--- config.mk ---
export PLATFORM = ihp-sg13g2
export DESIGN_NAME = cmd_dispatcher
export DESIGN_NICKNAME = d
export VERILOG_FILES = /design/src/rtl/cmd_dispatcher.sv
export SDC_FILE = /design/constraint.sdc
export NUM_CORES = 1
export LEC_CHECK = 0
export ABC_AREA = 1
export ABC_CLOCK_PERIOD_IN_PS = 2150
export BUFFER_PORTS_ARGS = -buffer_cell sg13g2_buf_4
export CORE_MARGIN = 25
export CORE_UTILIZATION = 60
export CTS_CLUSTER_DIAMETER = 30
export CTS_CLUSTER_SIZE = 4
export DETAILED_ROUTE_END_ITERATION = 8
export PLACE_DENSITY = 0.83
export SYNTH_ARGS = -nofsm -noshare
export SYNTH_HDL_FRONTEND = slang
export SYNTH_SLANG_ARGS = --single-unit
--- constraint.sdc ---
create_clock -name clk_i -period 2.15 [get_ports clk_i]
set_clock_uncertainty 0.2 [all_clocks]
set_input_delay 0 -clock clk_i [delete_from_list [all_inputs] [get_ports clk_i]]
set_output_delay 0 -clock clk_i [all_outputs]
set_load 0.03 [all_outputs]
--- src/rtl/cmd_dispatcher.sv ---
// Command queue in front of the serializer: buffers legal {addr,cmd} requests,
// drops illegal addresses, and issues one strobe per busy handshake.
module cmd_dispatcher #(
  parameter int DEPTH        = 8,
  parameter int NUM_OBJ      = 18,
  parameter int BUSY_TIMEOUT = 16,
  parameter int CNT_W        = 8
) (
  input  logic                     clk_i,
  input  logic                     rst_i,
  input  logic [4:0]               cmd_addr_i,
  input  logic                     cmd_i,
  input  logic                     cmd_val_i,
  output logic                     cmd_rdy_o,
  input  logic                     busy_i,
  output logic [5:0]               data_o,
  output logic                     data_val_o,
  output logic [$clog2(DEPTH):0]   level_o,
  output logic [CNT_W-1:0]         drop_cnt_o,
  output logic                     timeout_o
);

  localparam int PTR_W = $clog2(DEPTH);
  localparam int LVL_W = PTR_W + 1;
  localparam int TO_W  = $clog2(BUSY_TIMEOUT + 1);

  localparam logic [4:0]       MAX_ADDR = 5'(NUM_OBJ);
  localparam logic [LVL_W-1:0] FULL_LVL = LVL_W'(DEPTH);
  localparam logic [TO_W-1:0]  TO_LAST  = TO_W'(BUSY_TIMEOUT - 1);

  typedef struct packed {
    logic [4:0] addr;
    logic       cmd;
  } req_t;

  typedef enum logic [1:0] {
    IDLE,
    LAUNCH,
    WAIT_BUSY,
    WAIT_DONE
  } state_e;

  req_t             fifo_mem [DEPTH];
  logic [PTR_W-1:0] wr_ptr_q, wr_ptr_d;
  logic [PTR_W-1:0] rd_ptr_q, rd_ptr_d;
  logic [LVL_W-1:0] level_q,  level_d;
  logic [CNT_W-1:0] drop_q,   drop_d;
  state_e           state_q,  state_d;
  req_t             data_q,   data_d;
  logic             dval_q,   dval_d;
  logic [TO_W-1:0]  to_cnt_q, to_cnt_d;
  logic             to_q,     to_d;

  logic accept, legal, push, pop;

  // ---------------------------------------------------------------- input side
  assign cmd_rdy_o = (level_q != FULL_LVL);
  assign accept    = cmd_val_i && cmd_rdy_o;
  assign legal     = (cmd_addr_i != 5'd0) && (cmd_addr_i <= MAX_ADDR);
  assign push      = accept && legal;

  always_ff @(posedge clk_i) begin
    if (push) fifo_mem[wr_ptr_q] <= req_t'{addr: cmd_addr_i, cmd: cmd_i};
  end

  always_comb begin
    wr_ptr_d = wr_ptr_q;
    rd_ptr_d = rd_ptr_q;
    level_d  = level_q;
    drop_d   = drop_q;
    if (push) wr_ptr_d = wr_ptr_q + 1'b1;
    if (pop)  rd_ptr_d = rd_ptr_q + 1'b1;
    unique case ({push, pop})
      2'b10:   level_d = level_q + 1'b1;
      2'b01:   level_d = level_q - 1'b1;
      default: level_d = level_q;
    endcase
    // Saturate so a flood of bad requests cannot wrap the counter to a small value.
    if (accept && !legal && (drop_q != '1)) drop_d = drop_q + 1'b1;
  end

  // ---------------------------------------------------------------- launch FSM
  always_comb begin
    state_d  = state_q;
    data_d   = data_q;
    dval_d   = 1'b0;
    to_cnt_d = to_cnt_q;
    to_d     = to_q;
    pop      = 1'b0;
    unique case (state_q)
      IDLE: begin
        if ((level_q != '0) && !busy_i) begin
          pop     = 1'b1;
          data_d  = fifo_mem[rd_ptr_q];
          dval_d  = 1'b1;
          state_d = LAUNCH;
        end
      end
      LAUNCH: begin
        to_cnt_d = '0;
        state_d  = WAIT_BUSY;
      end
      WAIT_BUSY: begin
        if (busy_i) begin
          state_d = WAIT_DONE;
        end else if (to_cnt_q == TO_LAST) begin
          to_d    = 1'b1;
          state_d = IDLE;
        end else begin
          to_cnt_d = to_cnt_q + 1'b1;
        end
      end
      WAIT_DONE: begin
        if (!busy_i) state_d = IDLE;
      end
      default: state_d = IDLE;
    endcase
  end

  always_ff @(posedge clk_i or negedge rst_i) begin
    if (!rst_i) begin
      wr_ptr_q <= '0;
      rd_ptr_q <= '0;
      level_q  <= '0;
      drop_q   <= '0;
      state_q  <= IDLE;
      data_q   <= '0;
      dval_q   <= 1'b0;
      to_cnt_q <= '0;
      to_q     <= 1'b0;
    end else begin
      wr_ptr_q <= wr_ptr_d;
      rd_ptr_q <= rd_ptr_d;
      level_q  <= level_d;
      drop_q   <= drop_d;
      state_q  <= state_d;
      data_q   <= data_d;
      dval_q   <= dval_d;
      to_cnt_q <= to_cnt_d;
      to_q     <= to_d;
    end
  end

  assign data_o     = data_q;
  assign data_val_o = dval_q;
  assign level_o    = level_q;
  assign drop_cnt_o = drop_q;
  assign timeout_o  = to_q;

endmodule
==> flow_summary.json <==
{
  "outcome": "complete, but fails checks",
  "violations": "fanout limit",
  "drt-pass1-iter-count": 4,
  "final.period_utilization_pct": 94.1,
  "top_layer": "Metal4",
  "cts_htree_levels": 4,
  "core_um2": 10800,
  "place_ws_ps": 592,
  "drive_gt1_share_pct": 11.6,
  "clkPwrFrac_pct": 17.3,
  "synth_commonest_cells": "81 x dfrbpq_1, 81 x nand2_1, 69 x o21ai_1, 35 x inv_1, 28 x nand3_1",
  "antenna_found_initial": 0,
  "rsz0062_at_grt": "no",
  "finalMaxSlewViolations": 0,
  "worstPathCellList": "dlygate4sd3_1 > buf_4 > nor2_2 > dlygate4sd3_1 > a21oi_1 > nor2_2 > dlygate4sd3_1 > nor2b_1 > nand2_2 > inv_1 > nand2_1 > xnor2_1",
  "synth_top_area_share_pct": 58.2,
  "yosysUniqueCellTypes": 27,
  "start_kind": "input port",
  "crit_top_cell": "dlygate4sd3_1",
  "crit_path_max_incr_delay_ps": 400,
  "fp.dieW_um": 157,
  "placementRows": 27,
  "intPower_w": 0.00415,
  "area_growth_syn_to_layout_pct": 21.5,
  "tightest_slew_ps": 278,
  "drtIter0Drc": 269,
  "peakVddDrop_mv": 6.84,
  "p_seq_share_pct": 56.6,
  "critPathArrivalTime_ps": 2040,
  "cts_inserted_buffers": 17,
  "synth_seq_cells": 81,
  "setup_ws_ps": 127,
  "synth_largest_area_cell": "dfrbpq_1",
  "place_congestion": 0.509,
  "pin_count": 31,
  "dp_hpwl_mm": 9.09,
  "fin_crit_ps": 2020,
  "switching_share_pct": 27.7,
  "tritoncts": "done",
  "fp.dieArea_um2": 24500,
  "pwr-share-comb_pct": 26.1,
  "synth_ff_type": "dfrbpq_1",
  "powerDensity_nw_per_um2": 692,
  "fmax_ghz": 0.494,
  "grt_max_degree": 17,
  "setup_viol": 0,
  "cp_max_fo": 4,
  "port_buffers": 30,
  "syn_area_per_cell_um2": 16.5,
  "initial_core_util_pct": 63.0,
  "drc_errors": 0,
  "routed_via_density": 5.76,
  "grt_pass1_vias": 3141,
  "antenna_left": 0,
  "worst_hold_path_type": "in2async",
  "cts_buffer_depth": 2,
  "vias": 3114,
  "wl_metal4_um": 608,
  "netlist_instances": 413,
  "hold_viol": 0,
  "synth_area_leaders": "dfrbpq_1 58%, o21ai_1 9.2%, nand2_1 8.6%, nand3_1 3.7%, inv_1 2.8%",
  "yosys_warnings": 1,
  "p_leak_nw": 215,
  "die_h_um": 157,
  "placed_area_um2": 7610,
  "drt_wl_total_mm": 12.3,
  "synth_area_um2": 6820,
  "grt-ovfl-total": 0,
  "n_tap_cell": 0,
  "dr_wl_metal3_mm": 5.35,
  "insertion_delay_ps": 340,
  "relSlewSlack_pct": 88.9,
  "post-route-cell-area_um2": 8290,
  "cts.reportedPaths.clkPinSlew_ps": 30,
  "critPathSlowestCell": "dlygate4sd3_1",
  "maxCapViolCount": 0,
  "wl_metal2_mm": 6.31,
  "ys_seq_area_share_pct": 58.2,
  "worst-path-buf-inv": 5,
  "post-cts-setup-buffers": 0,
  "nets": 538,
  "power.switching_w": 0.00159,
  "routedWlPerCell_um": 22.7,
  "cp-end-kind": "flip-flop",
  "grt_usage_pct": 7.17,
  "clock-root-buffer": "buf_4",
  "drv_fanout": 1,
  "final_util_pct": 76.6,
  "antenna_cells": 0,
  "worstSetupPathType": "in2reg",
  "path_delay_family": "buffers and inverters",
  "fin_setup_tns_ps": 0,
  "whs_ps": 43.2,
  "clkSinkCount": 81,
  "grt_pass1_wl_mm": 19.7,
  "crit_required_ps": 2170
}
[per-stage QoR]
step,power [W],instances
3_3_place_gp,0.00464,496
4_1_cts,0.00574,541
6_report,0.00574,541
5_1_grt,0.00604,541
2_1_floorplan,0.00419,460
3_5_place_dp,0.00471,496
[registers in the layout (all words and copies together), names as in the netlist, 2 cells and up]
| name | count |
|---|---|
| drop_cnt_o | 8 |
| fifo_mem | 48 |
| level_o | 4 |
| to_cnt_q | 5 |
| data_o | 6 |
| wr_ptr_q | 3 |
| state_q | 2 |
| rd_ptr_q | 3 |
[final cells by class]
| class | count | area (µm²) |
|---|---|---|
| Clock buffer | 17 | 392 |
| Clock inverter | 15 | 81.6 |
| Fill cell | 460 | 2530 |
| Inverter | 39 | 227 |
| Multi-Input combinational cell | 277 | 2470 |
| Sequential cell | 81 | 3970 |
| Tie cell | 48 | 348 |
| Timing Repair Buffer | 64 | 800 |
[layer usage]
metal   up-vias  global-route usage [%]
Metal4        0                   0.207
Metal1     1616                       -
Metal2     1393                    18.5
Metal5        -                       0
Metal3      105                    10.9
[path summary, 6_finish.rpt]
check / cells past startpoint / from / slack, ps / to
worst max-delay path: 12 / cmd_addr_i[3] / 130 / drop_cnt_o[3]
worst min-delay path: 2 / rst_i / 40 / drop_cnt_o[4]
worst max register to register: 9 / level_o[1] / 440 / fifo_mem[2][0]
worst min register to register: 2 / fifo_mem[5][5] / 90 / fifo_mem[5][5]
max in group asynchronous: 3 / rst_i / 1420 / drop_cnt_o[6]
min in group clk_i: 4 / cmd_addr_i[4] / 60 / fifo_mem[2][5]
[worst reg2reg max path: stages (launching register included)]
cell and delay [ps]:
dfrbpq_1 240, nor2_2 70, nand2_1 50, nor2b_2 40
nor2b_2 70, nand2_2 110, nor2_2 100, nand3_1 200
o21ai_1 130, dlygate4sd3_1 390
[power groups by stage]
stage          logic, W  clock network (W)  registers (W)
4_1_cts         0.00149            0.00100        0.00324
3_5_place_dp    0.00145                  0        0.00326
6_report        0.00150           0.000992        0.00324
3_3_place_gp    0.00140                  0        0.00324
5_1_grt         0.00168            0.00106        0.00330
2_1_floorplan  0.000888                  0        0.00330
[kinds of logic (layout without fill, tap and decap cells)]
logic type             Yosys count  in the layout  share of synthesized area [%]
AND/OR/NAND/NOR                169            169                           20.2
AO/OA/AOI/OAI                   94             94                           13.1
flip-flops                      81             81                           58.2
buffers and inverters           54            135                           5.45
XOR/XNOR                        14             14                           2.98
other                            1             48                          0.106
[placed cells by master (no fill, tap or decap), types with 4 or more instances in the layout]
master         Yosys  final
a21oi_1           15     15
a221oi_1           5      5
a22oi_1            4      4
buf_1              7     21
buf_4              4     31
buf_8              0     16
dfrbpq_1          81     81
dlygate4sd3_1      0     13
inv_1             35     50
nand2_1           81     81
nand2_2            4      4
nand2b_1          16     16
nand3_1           28     28
nor2_1            22     22
nor2_2             6      6
nor3_1             4      4
o21ai_1           69     69
tiehi              1     48
xnor2_1           13     13
[timing repair]
action | in CTS | in global routing
endpoints found under the hold margin | 102 | 0
resized for setup | 0 | 0
hold buffers | 13 | 0
Power figures use the tool's default switching activity.
